<file path="config.mk">
export PLATFORM = ihp-sg13g2
export DESIGN_NAME = confirm_input_conditioner
export DESIGN_NICKNAME = d
export VERILOG_FILES = /design/src/rtl/bulls_cows_pkg.sv /design/src/rtl/confirm_input_conditioner_input_sync.sv /design/src/rtl/confirm_input_conditioner.sv
export SDC_FILE = /design/constraint.sdc
export NUM_CORES = 1
export LEC_CHECK = 0
export BUFFER_PORTS_ARGS = -buffer_cell sg13g2_buf_2
export CAP_MARGIN = 0
export CORE_ASPECT_RATIO = 0.5
export CORE_MARGIN = 17
export CORE_UTILIZATION = 50
export CTS_CLUSTER_DIAMETER = 80
export DETAILED_ROUTE_END_ITERATION = 8
export PLACE_DENSITY = 0.81
export SYNTH_ARGS = -nofsm -noshare
export SYNTH_HDL_FRONTEND = slang
export SYNTH_SLANG_ARGS = --single-unit
</file>
<file path="constraint.sdc">
create_clock -name clock -period 1.31 [get_ports clock]
set_input_delay 0.262 -clock clock [delete_from_list [all_inputs] [get_ports clock]]
set_output_delay 0.262 -clock clock [all_outputs]
set_load 0.005 [all_outputs]
</file>
<file path="src/rtl/bulls_cows_pkg.sv">
// Shared types and board defaults for the bullsCows input/game slice.
package bulls_cows_pkg;

    // Debouncer states; RELEASE_WAIT doubles as the reset state so a held
    // button must be seen released before it can be accepted.
    typedef enum logic [1:0] {
        IDLE,
        PRESS_WAIT,
        PRESSED,
        RELEASE_WAIT
    } debounce_state_t;

    localparam int unsigned DEFAULT_CLK_FREQ_HZ = 100_000_000;
    localparam int unsigned DEFAULT_DEBOUNCE_MS = 10;
    localparam int unsigned GUESS_WIDTH         = 16;

endpackage

</file>
<file path="src/rtl/confirm_input_conditioner_input_sync.sv">
// Multi-flop synchroniser chain for asynchronous board inputs.
module input_sync #(
    parameter int unsigned WIDTH  = 1,
    parameter int unsigned STAGES = 2
) (
    input  logic             clk,
    input  logic             rst_n,
    input  logic [WIDTH-1:0] d,
    output logic [WIDTH-1:0] q
);

    logic [WIDTH-1:0] chain [STAGES];

    // Shift the raw input through STAGES flops, all cleared on reset.
    always_ff @(posedge clk) begin
        if (!rst_n) begin
            for (int unsigned i = 0; i < STAGES; i++) begin
                chain[i] <= '0;
            end
        end else begin
            chain[0] <= d;
            for (int unsigned i = 1; i < STAGES; i++) begin
                chain[i] <= chain[i-1];
            end
        end
    end

    assign q = chain[STAGES-1];

endmodule

</file>
<file path="src/rtl/confirm_input_conditioner.sv">
// Synchronises the guess switches and confirm button, debounces the button
// and emits a one-cycle confirm pulse with a switch snapshot.
module confirm_input_conditioner
    import bulls_cows_pkg::*;
#(
    parameter int unsigned CLK_FREQ_HZ     = DEFAULT_CLK_FREQ_HZ,
    parameter int unsigned DEBOUNCE_MS     = DEFAULT_DEBOUNCE_MS,
    parameter int unsigned DEBOUNCE_CYCLES = CLK_FREQ_HZ / 1000 * DEBOUNCE_MS,
    parameter int unsigned SW_WIDTH        = GUESS_WIDTH,
    parameter int unsigned SYNC_STAGES     = 2
) (
    input  logic                clock,
    input  logic                CPU_RESETN,
    input  logic [SW_WIDTH-1:0] SW,
    input  logic                btn_confirm,
    output logic [SW_WIDTH-1:0] guess,
    output logic                confirm,
    output logic                btn_level
);

    localparam int unsigned         CNT_W    = $clog2(DEBOUNCE_CYCLES + 1);
    localparam logic [CNT_W-1:0]    CNT_LAST = CNT_W'(DEBOUNCE_CYCLES - 1);
    localparam logic [CNT_W-1:0]    CNT_MAX  = CNT_W'(DEBOUNCE_CYCLES);
    localparam logic [CNT_W-1:0]    CNT_ONE  = CNT_W'(1);

    logic [SW_WIDTH-1:0] sw_s;
    logic                btn_s;

    debounce_state_t     state, state_n;
    logic [CNT_W-1:0]    cnt, cnt_n, cnt_inc;
    logic                pulse;
    logic                level_n;

    input_sync #(
        .WIDTH  (SW_WIDTH),
        .STAGES (SYNC_STAGES)
    ) u_sw_sync (
        .clk   (clock),
        .rst_n (CPU_RESETN),
        .d     (SW),
        .q     (sw_s)
    );

    input_sync #(
        .WIDTH  (1),
        .STAGES (SYNC_STAGES)
    ) u_btn_sync (
        .clk   (clock),
        .rst_n (CPU_RESETN),
        .d     (btn_confirm),
        .q     (btn_s)
    );

    assign cnt_inc = (cnt == CNT_MAX) ? cnt : cnt + CNT_ONE;

    // Next-state, counter and pulse decision; the entering sample counts as 1.
    always_comb begin
        state_n = state;
        cnt_n   = cnt;
        pulse   = 1'b0;
        unique case (state)
            IDLE: begin
                if (btn_s) begin
                    state_n = PRESS_WAIT;
                    cnt_n   = CNT_ONE;
                end
            end
            PRESS_WAIT: begin
                if (!btn_s) begin
                    state_n = IDLE;
                    cnt_n   = '0;
                end else if (cnt == CNT_LAST) begin
                    state_n = PRESSED;
                    cnt_n   = '0;
                    pulse   = 1'b1;
                end else begin
                    cnt_n = cnt_inc;
                end
            end
            PRESSED: begin
                if (!btn_s) begin
                    state_n = RELEASE_WAIT;
                    cnt_n   = CNT_ONE;
                end
            end
            RELEASE_WAIT: begin
                if (btn_s) begin
                    state_n = PRESSED;
                    cnt_n   = '0;
                end else if (cnt == CNT_LAST) begin
                    state_n = IDLE;
                    cnt_n   = '0;
                end else begin
                    cnt_n = cnt_inc;
                end
            end
            default: begin
                state_n = IDLE;
                cnt_n   = '0;
            end
        endcase
        // Level follows the state, except the post-reset RELEASE_WAIT keeps it
        // low until the button has actually been seen pressed.
        level_n = (state_n == PRESSED) || (btn_level && (state_n == RELEASE_WAIT));
    end

    // State, counter and registered outputs; guess only moves on a pulse.
    always_ff @(posedge clock) begin
        if (!CPU_RESETN) begin
            state     <= RELEASE_WAIT;
            cnt       <= '0;
            confirm   <= 1'b0;
            btn_level <= 1'b0;
            guess     <= '0;
        end else begin
            state     <= state_n;
            cnt       <= cnt_n;
            confirm   <= pulse;
            btn_level <= level_n;
            if (pulse) begin
                guess <= sw_s;
            end
        end
    end

endmodule

</file>
==> summary by stage, run 1 <==
Power and ir drop
Overall power consumption after layout is estimated at 5.84 mW. The static leakage is 298 nW. The power density normalized to cell area is 740 nW/um^2. The maximum ir drop on the vdd rail is around 5.6 mV.

Worst setup path
The kind of cell adding the most delay to the critical path is simple AND/OR/NAND/NOR gates. The destination of the worst register-to-register timing path is guess[3]$_SDFFE_PN0P_. The critical setup path kind is reg -> reg. Setup slack on the worst reg-to-reg path comes out at between 0.07 and 0.08 ns. The beginning of the worst register-to-register path is cnt[3]$_SDFFE_PN0P_.

The launching element type of the critical path is a flip-flop. At the worst endpoint, the arrival time is approximately 1.4 ns. The largest fanout on the critical path is 8. Measured in cells, the most critical reg-to-reg path has a length of 7. The slowest stage of the critical path is the dfrbpq_1 cell. STA classifies the critical path endpoint as a flip-flop.

For this run, the slowest stage of the critical path takes roughly 0.24 ns. The signal on the critical path passes through nand3_1 > nor2_2 > nand4_1 > buf_2 > buf_4 > mux2_1 > and2_1. The data required time at the worst endpoint is 1.48 ns.

The critical path contains buffers and inverters numbering 2 combined.

STA
The period utilization is 0.940. The relative slew slack is 0.906. The total count of max-transition violations in the final report is 0. The fmax is 812 MHz. The time the final worst path needs with I/O delays and setup is 1.23 ns. Once routing completed, OpenROAD measured the worst setup slack at roughly 0.079 ns. The number of setup violations in the final report is 0. The max-fanout violation count is 1.

On the final layout, the worst hold slack is 0.128 ns. For the final database, setup skew stands at between 0.004 and 0.005 ns. For the pin with the worst max-slew slack, the measured transition is about 0.24 ns. Setup repair after global routing could not meet its margin everywhere.

The final hold violation count came to 0.

Synthesis
The most used flip-flop cell after synthesis is dfrbpq_1. Counting distinct cell types in the post-synthesis netlist gives 31. For this run, the number of Yosys warnings is 1. The synthesized-area fraction occupied by ao, oa, aoi and oai cells is 0.0610. After synthesis, the share of cell area in mux cells is 0.0539. Of the total synthesized cell area, the portion taken by XOR and XNOR cells is 0.00719. For this run, the register share of the synthesized area comes to 0.598. In this run the cell area of the synthesized design comes to 6060 sq um. The number of instances in the synthesized netlist is 316. The number of register bits inferred by synthesis is 74. The combinational family with the most area after synthesis is simple AND/OR/NAND/NOR gates. The average instance in the mapped netlist occupies around 19 sq um.

The fraction of the mapped netlist area in simple logic gates is 0.245.

Placement
The congestion estimate from routability-driven global placement came to 0.489. The detailed placement HPWL is 6950 um. After detailed placement, the design holds a cell count of between 400 and 500. The total of buffers placed on input and output ports is 36.

At the placement stage, the worst setup path has a slack of 0.0359 ns.

Global routing
The pin count of the biggest net entering global routing is 17. The first global-routing pass estimated 15400 um of wire. The number of antenna violations at the first check in global routing is 0. The final global-route overflow total is 0. The combined global-route utilization of all metal layers is 0.0633. The via count of the first global-routing pass came to 2436.

Final layout
The number of antenna diodes is 0. The count of cells in the finished layout, fillers not included, comes to 473. The growth of design area from synthesis to finish is 30.2%. The sequential cells in the finished layout cover a total of 3630 sq um.

Once layout is complete, the utilization of the core stands at 0.673. The footprint of the multi-input gates is 2250 sq um. The filler cell count is 524. Of the cells placed in the final design, the portion with a size suffix greater than 1 is 0.152.

The net count of the finished layout is 488.

Outcome
The final reports fail on max-fanout violations. The flow ran to the end, but the final reports show violations.

Drt
The number of remaining DRC errors is 0. The routed layout has 2439 vias. The remaining antenna violation count after routing is 0. After detailed routing, the average wire length per cell comes to 19.8 um. The number of DRC violations after detailed-routing iteration 0 is between 150 and 200. Before antenna repair, the detailed router went through 4 iterations. The final layout contains routed wiring with a total length of 9370 um. The post-detailed-route via-to-cell ratio is 5.16.

Clock network
After clock tree synthesis, the clock-pin slew on the worst setup and hold paths is roughly 0.030 ns. The number of CTS-inserted buffers is 17. Clock tree synthesis selected as its root buffer the cell buf_8. In this run the number of H-tree levels came out at 4. Hold repair after CTS inserted 0 buffers. The maximum count of clock buffers along a single path is 2.

For the worst-skew pair, the clock arrives at the later sink with an insertion delay of 0.29 ns. TritonCTS built the clock tree. The clock drives 74 sinks.

Floorplan
The number of placed I/O pins is 37. The die covers 21200 sq um. The tap cell count is 0. The starting utilization of the core area is 0.517. The region available for standard cell placement spans 11700 sq um.

The floorplan step set the die height to approximately 110 um. The chip width is 190 um. The cell row count is 20.

Worst hold path
Along the worst hold path, the cell count comes to 2. The path with the worst hold slack has its endpoint at u_sw_sync.chain[0][3]$_SDFF_PN0_. The path class of the tightest hold or removal check is in -> reg. In this run the most critical hold path is launched from SW[3].

Job
The number of max-cap violations is 0.
[cells by family (layout without fill, tap and decap cells)]
group,count (synthesis),after routing
buffers and inverters,24,108
xor gates and xnor gates,3,3
AOI/OAI and AO/OA,36,36
other,1,74
muxes,18,18
DFF,74,74
and+or+nand+nor,160,160
[metal layers]
layer | track usage | wire, um | vias to the layer above
Metal4 | 0 | 189 | 2
Metal5 | 0 | 6 | -
Metal3 | 0.0941 | 3850 | 44
Metal1 | - | - | 1385
Metal2 | 0.169 | 5320 | 1008
[power breakdown]
group	internal (mW)	switching [mW]
sequential	3.11	0.0105
clock	1.84	0.738
combinational	0.0573	0.0863
total	5.00	0.835
[how the worst max path moves through the flow]
stage / from / to / slack, ns / cells past startpoint
after floorplan: cnt[0]$_SDFFE_PN0P_ / guess[10]$_SDFFE_PN0P_ / 0.15 / 8
after global placement: cnt[14]$_SDFFE_PN0P_ / guess[15]$_SDFFE_PN0P_ / 0.08 / 7
after detailed placement: cnt[14]$_SDFFE_PN0P_ / guess[14]$_SDFFE_PN0P_ / 0.04 / 7
after CTS: cnt[8]$_SDFFE_PN0P_ / guess[14]$_SDFFE_PN0P_ / 0.02 / 7
after global routing: cnt[3]$_SDFFE_PN0P_ / guess[8]$_SDFFE_PN0P_ / -0.05 / 7
final: cnt[3]$_SDFFE_PN0P_ / guess[3]$_SDFFE_PN0P_ / 0.08 / 7
[cells in the final DEF (no fill, tap or decap)]
| cell | netlist | layout |
|---|---|---|
| nor4_2 | 3 | 5 |
| nor4_1 | 4 | 2 |
| mux2_1 | 18 | 18 |
| a22oi_1 | 10 | 10 |
| or2_1 | 2 | 2 |
| nand2_1 | 20 | 20 |
| buf_4 | 2 | 3 |
| tiehi | 1 | 74 |
| nand3_1 | 13 | 13 |
| inv_1 | 10 | 16 |
| buf_16 | 0 | 16 |
| or4_1 | 3 | 3 |
| dfrbpq_2 | 0 | 1 |
| xor2_1 | 1 | 1 |
| dfrbpq_1 | 74 | 73 |
| nand4_1 | 13 | 13 |
| and2_1 | 51 | 51 |
| nor3_1 | 6 | 6 |
| buf_8 | 2 | 1 |
| and4_1 | 3 | 3 |
| buf_1 | 9 | 31 |
| o21ai_1 | 13 | 13 |
| nor2_1 | 26 | 25 |
| buf_2 | 1 | 41 |
| a221oi_1 | 2 | 2 |
| nand2b_1 | 5 | 5 |
| a21oi_1 | 7 | 7 |
| nor2b_2 | 0 | 1 |
| nor2b_1 | 6 | 5 |
| and3_1 | 1 | 1 |
| a21o_1 | 4 | 4 |
| nor2_2 | 3 | 4 |
| nand3b_1 | 1 | 1 |
| xnor2_1 | 2 | 2 |
[area by class of cell]
cell class | instances | area share
Sequential cell | 74 | 0.460
Multi-Input combinational cell | 217 | 0.285
Clock buffer | 17 | 0.0949
Timing Repair Buffer | 75 | 0.0811
Tie cell | 74 | 0.0680
Inverter | 10 | 0.00690
Clock inverter | 6 | 0.00414
[cells in the mapped netlist, drive strengths merged (2+ instances only)]
master  count  area share
dfrbpq     74        0.60
and2       51       0.076
nor2       29       0.037
nand2      20       0.024
mux2       18       0.054
buf        14       0.025
nand3      13       0.019
nand4      13       0.023
o21ai      13       0.019
a22oi      10       0.018
inv        10      0.0090
a21oi       7       0.010
nor4        7       0.018
nor2b       6      0.0090
nor3        6      0.0090
nand2b      5      0.0075
a21o        4      0.0084
and4        3      0.0072
or4         3      0.0072
a221oi      2      0.0048
or2         2      0.0030
xnor2       2      0.0048
[per-stage QoR]
step                      instance area, sq um  TNS (ns)
final                                     7890         0
after global routing                      7890    -0.447
after CTS                                 7830         0
after detailed placement                  7030         0
after global placement                    7030         0
after floorplan                           6590         0
[repair_timing]
action                                 CTS  global route
endpoints found under the hold margin    0             0
setup endpoints to repair                1            18
pin swaps                                0             2
gates resized for setup                  1             9
setup buffers                            0             4
[flip-flops by register name, indices dropped and copies added (netlist names)]
register,cells
u_sw_sync.chain,32
cnt,20
guess,16
state,2
u_btn_sync.chain,2
btn_level,1
confirm,1
Note: power is estimated with default switching activity, not from simulation.
==> run 2, diff against run 1 <==
==> constraint.sdc (replaced) <==
create_clock -name clock -period 1.3 [get_ports clock]
set_input_delay 0.26 -clock clock [delete_from_list [all_inputs] [get_ports clock]]
set_output_delay 0.26 -clock clock [all_outputs]
set_load 0.005 [all_outputs]
==> run 2 against run 1 <==
- the flow still finishes with violations (max-fanout violations)
- setup slack got worse by 0.061 ns
- worst hold slack worse by 0.0078 ns
- count of clock-buffer cells in the layout did not move
- critical path depth increased by 2
- non-clock buffer count increased by 10
- sequential power about the same
- fmax decreased by 4.0%
- final cell count is 2.1% higher
- power increased by 0.94%
- critical endpoint is now confirm$_SDFF_PN0_
- largest power group unchanged
==> summary by stage, run 2 (synthesis results as in run 1) <==
Clock network
Counting along the longest clock path gives a buffer depth of 2. Clock latency on the worst-skew pair, taken at its later pin, is 0.29 ns. After clock tree synthesis, the clock-pin slew on the worst setup and hold paths is 0.03 ns. The total number of H-tree levels is 4. The number of CTS-inserted buffers is 17. The clock net in this run drives a total of 74 sinks. The CTS root buffer is buf_8.

The number of hold-repair buffers added at the cts stage is 0. TritonCTS built the clock tree.

Power and ir drop
IR analysis of the VDD net gives a maximum drop of 6.99 mV. The power density normalized to cell area is 738 nW/um^2. The static leakage is slightly below 300 nW.

Worst setup path
The number of cells on the worst reg-to-reg path is 9. In this run the critical register-to-register path is captured at confirm$_SDFF_PN0_. The worst setup path startpoint is cnt[5]$_SDFFE_PN0P_. At the worst endpoint, the arrival time is about 1.5 ns.

In this run the critical register-to-register path is launched from cnt[5]$_SDFFE_PN0P_. By startpoint and endpoint, the worst setup path is classified as reg -> reg. The endpoint of the worst setup timing path is confirm$_SDFF_PN0_.

At the worst endpoint, the required time is 1.47 ns. STA classifies the critical path startpoint as a flip-flop. The type of element capturing the critical path is a flip-flop. The largest fanout on the critical path is 6.

The register-to-register path setup slack is 0.02 ns.

Final layout
The library cell used most frequently in the layout, excluding fill and tap cells, is tiehi. The largest register by flop count is u_sw_sync.chain. In the layout the commonest cells are 74 x tiehi, 68 x dfrbpq_1, 51 x and2_1. The number of nets in the layout is 498. The flip-flop count of the largest register, all copies and words added is 32. In the final layout, the registers with the most flip-flops are u_sw_sync.chain (32), cnt (20), guess (16).

The number of antenna diodes in the final layout is 0. Compared with the post-synthesis result, the final layout area differs by 31.8%. In the final layout, the share of cells above drive strength 1 is 0.164.

STA
The relative slew slack is 0.911. The fmax is 780 MHz. The number of setup violations in the final report is 0. The final worst setup slack is 0.0175 ns. The max-fanout violation count is 1. The total count of max-transition violations in the final report is 0.

Setup repair after global routing could not meet its margin everywhere. Clock skew on the completed layout was measured at 0.00741 ns. The worst path in the final design needs a cycle of 1.28 ns, including I/O delays and setup.

The final hold violation count is 0. At the pin with the least slew margin, the transition time is 0.224 ns. After routing, the total negative slack on setup checks comes to 0 ns.

In the finished design, the share of the clock period the worst path needs comes to 0.987.

Drt
The number of DRC violations after detailed-routing iteration 0 is 176. The first detailed-routing pass ran for 4 iterations. The number of remaining DRC errors is 0. After detailed routing, the average wire length per cell comes to around 20 um. The post-detailed-route via-to-cell ratio is 5.19. The vias after detailed routing is 2509.

The overall routed net length is 9680 um. The detail route stage leaves a number of antenna-violating nets equal to 0.

Global routing
The via count of the first global-routing pass is around 2.5k. The combined global-route utilization of all metal layers is 0.0652. The final global-route overflow total is 0. The number of antenna violations at the first check in global routing is 0. Entering global routing, the biggest net connects 17 pins. The first global-routing pass estimated between 15000 and 20000 um of wire.

Floorplan
The number of placed I/O pins is 37. The floorplan step set the die height to 112 um. The placeable core region is between 10000 and 15000 sq um. The starting utilization of the core area is 0.517. For this floorplan the total number of well-tap instances is 0. The die covers 21200 sq um.

The floorplan has 20 rows. From left edge to right edge, the die measures 190 um.

Outcome
The flow ran to the end, but the final reports show violations. The final reports fail on max-fanout violations.

Job
Max-cap violations in this run came to 0.

Placement
At the end of routability-driven placement, the weighted congestion stood at 0.479. The detailed placement HPWL is about 6900 um. The total of buffers placed on input and output ports is 36. Timing analysis after detailed placement gives a worst setup slack of 0.0222 ns.

Worst hold path
The min-delay analysis places its worst path in the category in -> reg.
==> run 2: changes by cell type in the layout (fill, tap and decap cells not counted) <==
cell | previous run | this run
dfrbpq_1 | 73 | 68
buf_4 | 3 | 1
nor3_2 | 0 | 1
nor3_1 | 6 | 5
buf_8 | 1 | 2
buf_1 | 31 | 41
inv_2 | 0 | 1
inv_1 | 16 | 15
buf_2 | 41 | 42
dfrbpq_2 | 1 | 6
==> run 2: timing repair <==
action	in CTS	in global routing
gates resized for setup	0	14
setup buffers	0	17
endpoints found under the setup margin	0	29
==> run 2: metal layers <==
layer   GRT usage  wire length [um]
Metal5          0                 0
Metal3     0.0933              3830
Metal2      0.178              5440
Metal4    0.00131               417
==> run 2: cell type report <==
type / count / area (sq um)
Sequential cell: 74 / 3640
Clock inverter: 6 / 32.7
Timing Repair Buffer: 85 / 717
Tie cell: 74 / 537
Inverter: 10 / 56.2
Multi-Input combinational cell: 217 / 2260
Fill cell: 531 / 3730
Clock buffer: 17 / 749
==> run 2: critical path, stage by stage, from the launching register on <==
cell and delay [ns]:
dfrbpq_2 0.21, nand3_1 0.14, buf_1 0.10, buf_1 0.06
buf_1 0.06, buf_1 0.06, buf_1 0.07, or2_1 0.11
nor4_1 0.16, and4_1 0.20
==> run 2: stage by stage <==
step | total power [mW] | instance area [sq um] | utilization | instances | hold slack (ns)
2_1_floorplan | 3.26 | 6590 | - | 389 | 0.249
3_3_place_gp | 3.30 | 7020 | 0.599 | 443 | 0.250
3_5_place_dp | 3.31 | 7020 | 0.599 | 443 | 0.251
4_1_cts | 5.93 | 7800 | 0.665 | 466 | 0.104
5_1_grt | 6.06 | 7990 | 0.681 | 483 | 0.0976
6_report | 5.89 | 7990 | 0.681 | 483 | 0.120
==> run 2: worst min-delay path by stage <==
stage	startpoint	endpoint	slack, ns	depth (start not counted)
2_1_floorplan	u_btn_sync.chain[0][0]$_SDFF_PN0_	u_btn_sync.chain[0][1]$_SDFF_PN0_	0.25	1
3_3_place_gp	u_sw_sync.chain[0][7]$_SDFF_PN0_	u_sw_sync.chain[1][7]$_SDFF_PN0_	0.25	1
3_5_place_dp	u_sw_sync.chain[0][0]$_SDFF_PN0_	u_sw_sync.chain[1][0]$_SDFF_PN0_	0.25	1
4_1_cts	SW[6]	u_sw_sync.chain[0][6]$_SDFF_PN0_	0.10	2
5_1_grt	SW[10]	u_sw_sync.chain[0][10]$_SDFF_PN0_	0.1	2
6_report	SW[6]	u_sw_sync.chain[0][6]$_SDFF_PN0_	0.12	2
==> run 2: report_power, final <==
part | switching [mW] | internal (mW)
clock network | 0.750 | 1.85
registers | 0.0142 | 3.13
logic | 0.0852 | 0.0568
==> run 3, diff against run 2 <==
--- a/config.mk
+++ b/config.mk
@@ -5,6 +5,7 @@
 export SDC_FILE = /design/constraint.sdc
 export NUM_CORES = 1
 export LEC_CHECK = 0
+export ABC_AREA = 1
 export BUFFER_PORTS_ARGS = -buffer_cell sg13g2_buf_2
 export CAP_MARGIN = 0
 export CORE_ASPECT_RATIO = 0.5
@@ -13,6 +14,7 @@
 export CTS_CLUSTER_DIAMETER = 80
 export DETAILED_ROUTE_END_ITERATION = 8
 export PLACE_DENSITY = 0.81
+export RECOVER_POWER = 25
 export SYNTH_ARGS = -nofsm -noshare
 export SYNTH_HDL_FRONTEND = slang
 export SYNTH_SLANG_ARGS = --single-unit
==> run 3 against run 2 <==
- the run ends with max-fanout violations, negative setup slack unresolved
- flip-flop and latch count stayed put
- final area is 7.3% higher
- fmax is 29% lower
==> summary by stage, run 3 <==
Final layout
Leaving out fill and tap cells, the most frequent cell in the layout is buf_1. The final layout contains 582 nets. The filler cells instantiated in the layout total 360. The growth of design area from synthesis to finish is 49.1%. The register with the most flip-flops in the layout has 32 of them. More flip-flops sit in one register than any other, and that register is u_sw_sync.chain. The share of post-route cells with drive strength above 1 is 0.222. In the final layout, the registers with the most flip-flops are u_sw_sync.chain (32), cnt (20), guess (16). The library cells used most frequently in the layout, excluding fill and tap cells, are 86 x buf_1, 75 x inv_1, 74 x tiehi. The number of antenna diodes in the final layout is 0.

Floorplan
In this run the core area contains 19 standard-cell rows. The initial utilization of the core area, before any placement, comes to 0.530. In this run the horizontal extent of the chip is 186 um. The floorplan step defined a core boundary enclosing ~11000 sq um. The flow inserted 0 tap cells. The vertical die dimension is 110 um. The floorplan step defined a die boundary enclosing 20400 sq um. The number of placed I/O pins is 37.

Worst setup path
For the worst flop-to-flop path, the logic depth is 12. The most numerous cell type found on the critical path is nor3_2. The beginning of the worst register-to-register path is cnt[1]$_SDFFE_PN0P_. STA puts the critical path data arrival time at about 2.0 ns. The register-to-register path setup slack is -0.51 ns. The data required time at the worst endpoint is 1.48 ns. The critical path goes through nand3_1 > nor3_2 > nand4_1 > nor3_2 > nand4_1 > buf_2 > nor3_2 > buf_2 > nand3_1 > buf_1 > nor2_2 > nor3_2. The largest fanout on the critical path is 3.

The slowest library cell on the worst path is nand4_1. The critical path is of the reg -> reg type. Tracing the worst setup path back leads to its startpoint at cnt[1]$_SDFFE_PN0P_. In this run the worst setup path terminates at cnt[17]$_SDFFE_PN0P_. The destination of the worst register-to-register timing path is cnt[17]$_SDFFE_PN0P_. The type of element capturing the critical path is a flip-flop.

STA classifies the critical path startpoint as a flip-flop. The highest cell delay on the worst timing path is 0.20 ns.

STA
The period utilization is 1.40. The max-fanout violation count was 1. Between clock sinks in the finished design, the worst skew comes to about 0.0077 ns. The relative slew slack is 0.882. The final hold violation count is 0.

The time the final worst path needs with I/O delays and setup is 1.81 ns. The final worst setup slack is -0.514 ns. Setup repair after global routing could not meet its margin everywhere.

The fmax is ~550 MHz. Setup violations remaining at the end of the flow were counted as 36. The accumulated negative setup slack is -11.34 ns. The total count of max-transition violations in the final report came to 0. For the pin with the worst max-slew slack, the measured transition is 0.297 ns.

Power and ir drop
Summed over all cells, the static leakage comes to 227 nW. The maximum ir drop on the vdd rail is 4.89 mV. The post-route total power is 6.09 mW. The power density normalized to cell area is roughly 710 nW/um^2.

Drt
Summed over all nets, wire length on Metal4 after detailed routing comes to between 2000 and 2500 um. After detailed routing, the number of vias per cell comes to 5.85. The number of DRC violations after detailed-routing iteration 0 is 336. The number of remaining DRC errors is 0. The Metal3 wire length is around 5500 um. The remaining antenna violation count after routing is 0. The total routed wire length on the Metal2 layer is 7400 um. The wire length per cell after detailed routing is 26.5 um.

The routed design has approximately 15000 um of wire. The first TritonRoute pass finished after 5 iterations. Summing over every cut layer, the via total after detailed routing is 3372.

Outcome
The flow ran to the end, but the final reports show violations. The final reports fail on max-fanout violations, negative setup slack.

Clock network
The number of clock sinks is 74. The tree is rooted in a buf_8. The maximum count of clock buffers along a single path is 2.

The number of CTS-inserted buffers is 17. The number of hold-repair buffers added at the cts stage is 0. The clock-pin slew on the worst setup and hold paths is 0.03 ns. TritonCTS built the clock tree. For the worst-skew pair, the clock arrives at the later sink with an insertion delay of 0.29 ns. The total number of H-tree levels is 4.

Synthesis
The number of register bits inferred by synthesis is 74. The synthesized area per cell is 16.8 sq um. For this run, the register share of the synthesized area comes to 0.630. The cell area that synthesis handed to floorplanning was 5750 sq um. By count the netlist is led by 75 x inv_1, 74 x dfrbpq_1, 64 x nand2_1. The area fraction of the dominant cell type after synthesis is 0.630. The post-synthesis cell type with the largest combined area is dfrbpq_1.

In the synthesized netlist the dominant register cell turns out to be dfrbpq_1. For this run, the number of Yosys warnings is 1. After synthesis, the cell types taking the most area are dfrbpq_1 63%, nand2_1 8.1%, inv_1 7.1%. The most frequently used cell type in the post-synthesis netlist is inv_1. The count of cell types in the netlist is 25. The number of instances in the synthesized netlist is 343.

Placement
The total of buffers placed on input and output ports is 36. The congestion estimate from routability-driven global placement came to 0.474. The HPWL after detailed placement is roughly 6400 um.

Global routing
The via count of the first global-routing pass came to 3007. The pin count of the biggest net entering global routing is 17. The number of antenna violations at the first check in global routing is 0.

The total overflow left after global routing is 0. In the global route stage, overall resource usage came out at 0.0885. The first global-routing pass estimated 20200 um of wire.

Job
Max-cap violations in this run came to 0.

Worst hold path
The min-delay analysis places its worst path in the category in -> reg.
[run 3: repair_timing]
action                                  4_1_cts  5_1_grt
setup buffers                                42       26
pin swaps                                    13       21
endpoints found under the setup margin       24       37
hold endpoints to repair                      0        0
gates resized for setup                      28       33
[run 3: worst min-delay path by stage]
stage	depth (start not counted)	to	start
2_1_floorplan	2	u_btn_sync.chain[0][1]$_SDFF_PN0_	u_btn_sync.chain[0][0]$_SDFF_PN0_
3_3_place_gp	2	u_sw_sync.chain[1][11]$_SDFF_PN0_	u_sw_sync.chain[0][11]$_SDFF_PN0_
3_5_place_dp	2	u_sw_sync.chain[1][7]$_SDFF_PN0_	u_sw_sync.chain[0][7]$_SDFF_PN0_
4_1_cts	3	u_sw_sync.chain[0][9]$_SDFF_PN0_	SW[9]
5_1_grt	3	u_sw_sync.chain[0][9]$_SDFF_PN0_	SW[9]
6_report	3	u_sw_sync.chain[0][9]$_SDFF_PN0_	SW[9]
[run 3: where the power goes]
group / switching (mW) / total (mW) / internal (mW)
Combinational: 0.110 / 0.162 / 0.0520
Clock: 0.846 / 2.78 / 1.93
Sequential: 0.0135 / 3.15 / 3.14
[run 3: worst max-delay path: cells and delay by family, from the launching register on]
family | cells | cell delay (ns)
buffers and inverters | 3 | 0.36
flip-flops | 1 | 0.19
AND/OR/NAND/NOR | 9 | 1.15
[run 3: per-stage QoR]
stage | instance area, sq um | std cells | util | setup slack (ns) | hold slack, ns
CTS | 8390 | 567 | 0.773 | -0.200 | 0.0980
detailed placement | 7030 | 494 | 0.647 | -0.239 | 0.244
finish | 8570 | 576 | 0.789 | -0.514 | 0.112
global placement | 7030 | 494 | 0.647 | -0.174 | 0.243
global route | 8570 | 576 | 0.789 | -0.633 | 0.0902
floorplan | 6330 | 416 | - | -0.185 | 0.241
[run 3: kinds of logic (layout without fill, tap and decap cells)]
family / Yosys count / count (layout) / share of synthesized area
buffers and inverters: 88 / 248 / 0.0893
other: 1 / 74 / 0.00126
and+or+nand+nor: 123 / 123 / 0.180
DFF: 74 / 74 / 0.630
xor gates and xnor gates: 3 / 3 / 0.00757
AOI/OAI and AO/OA: 54 / 54 / 0.0915
[run 3: cell type report]
cell class	instances	area, sq um	area share
flip-flops and latches	74	3640	0.424
multi-input cells	180	1750	0.204
repair buffers	141	1380	0.161
clock buffers	26	815	0.0950
tie cells	74	537	0.0626
inverters	75	423	0.0493
clock inverters	6	32.7	0.00381
[run 3: routing by layer]
layer | global-route usage | vias to the layer above | part of all wire
Metal2 | 0.251 | 1535 | 0.48
Metal5 | 0 | - | 0.0018
Metal1 | - | 1521 | -
Metal3 | 0.111 | 312 | 0.36
Metal4 | 0.00830 | 4 | 0.16
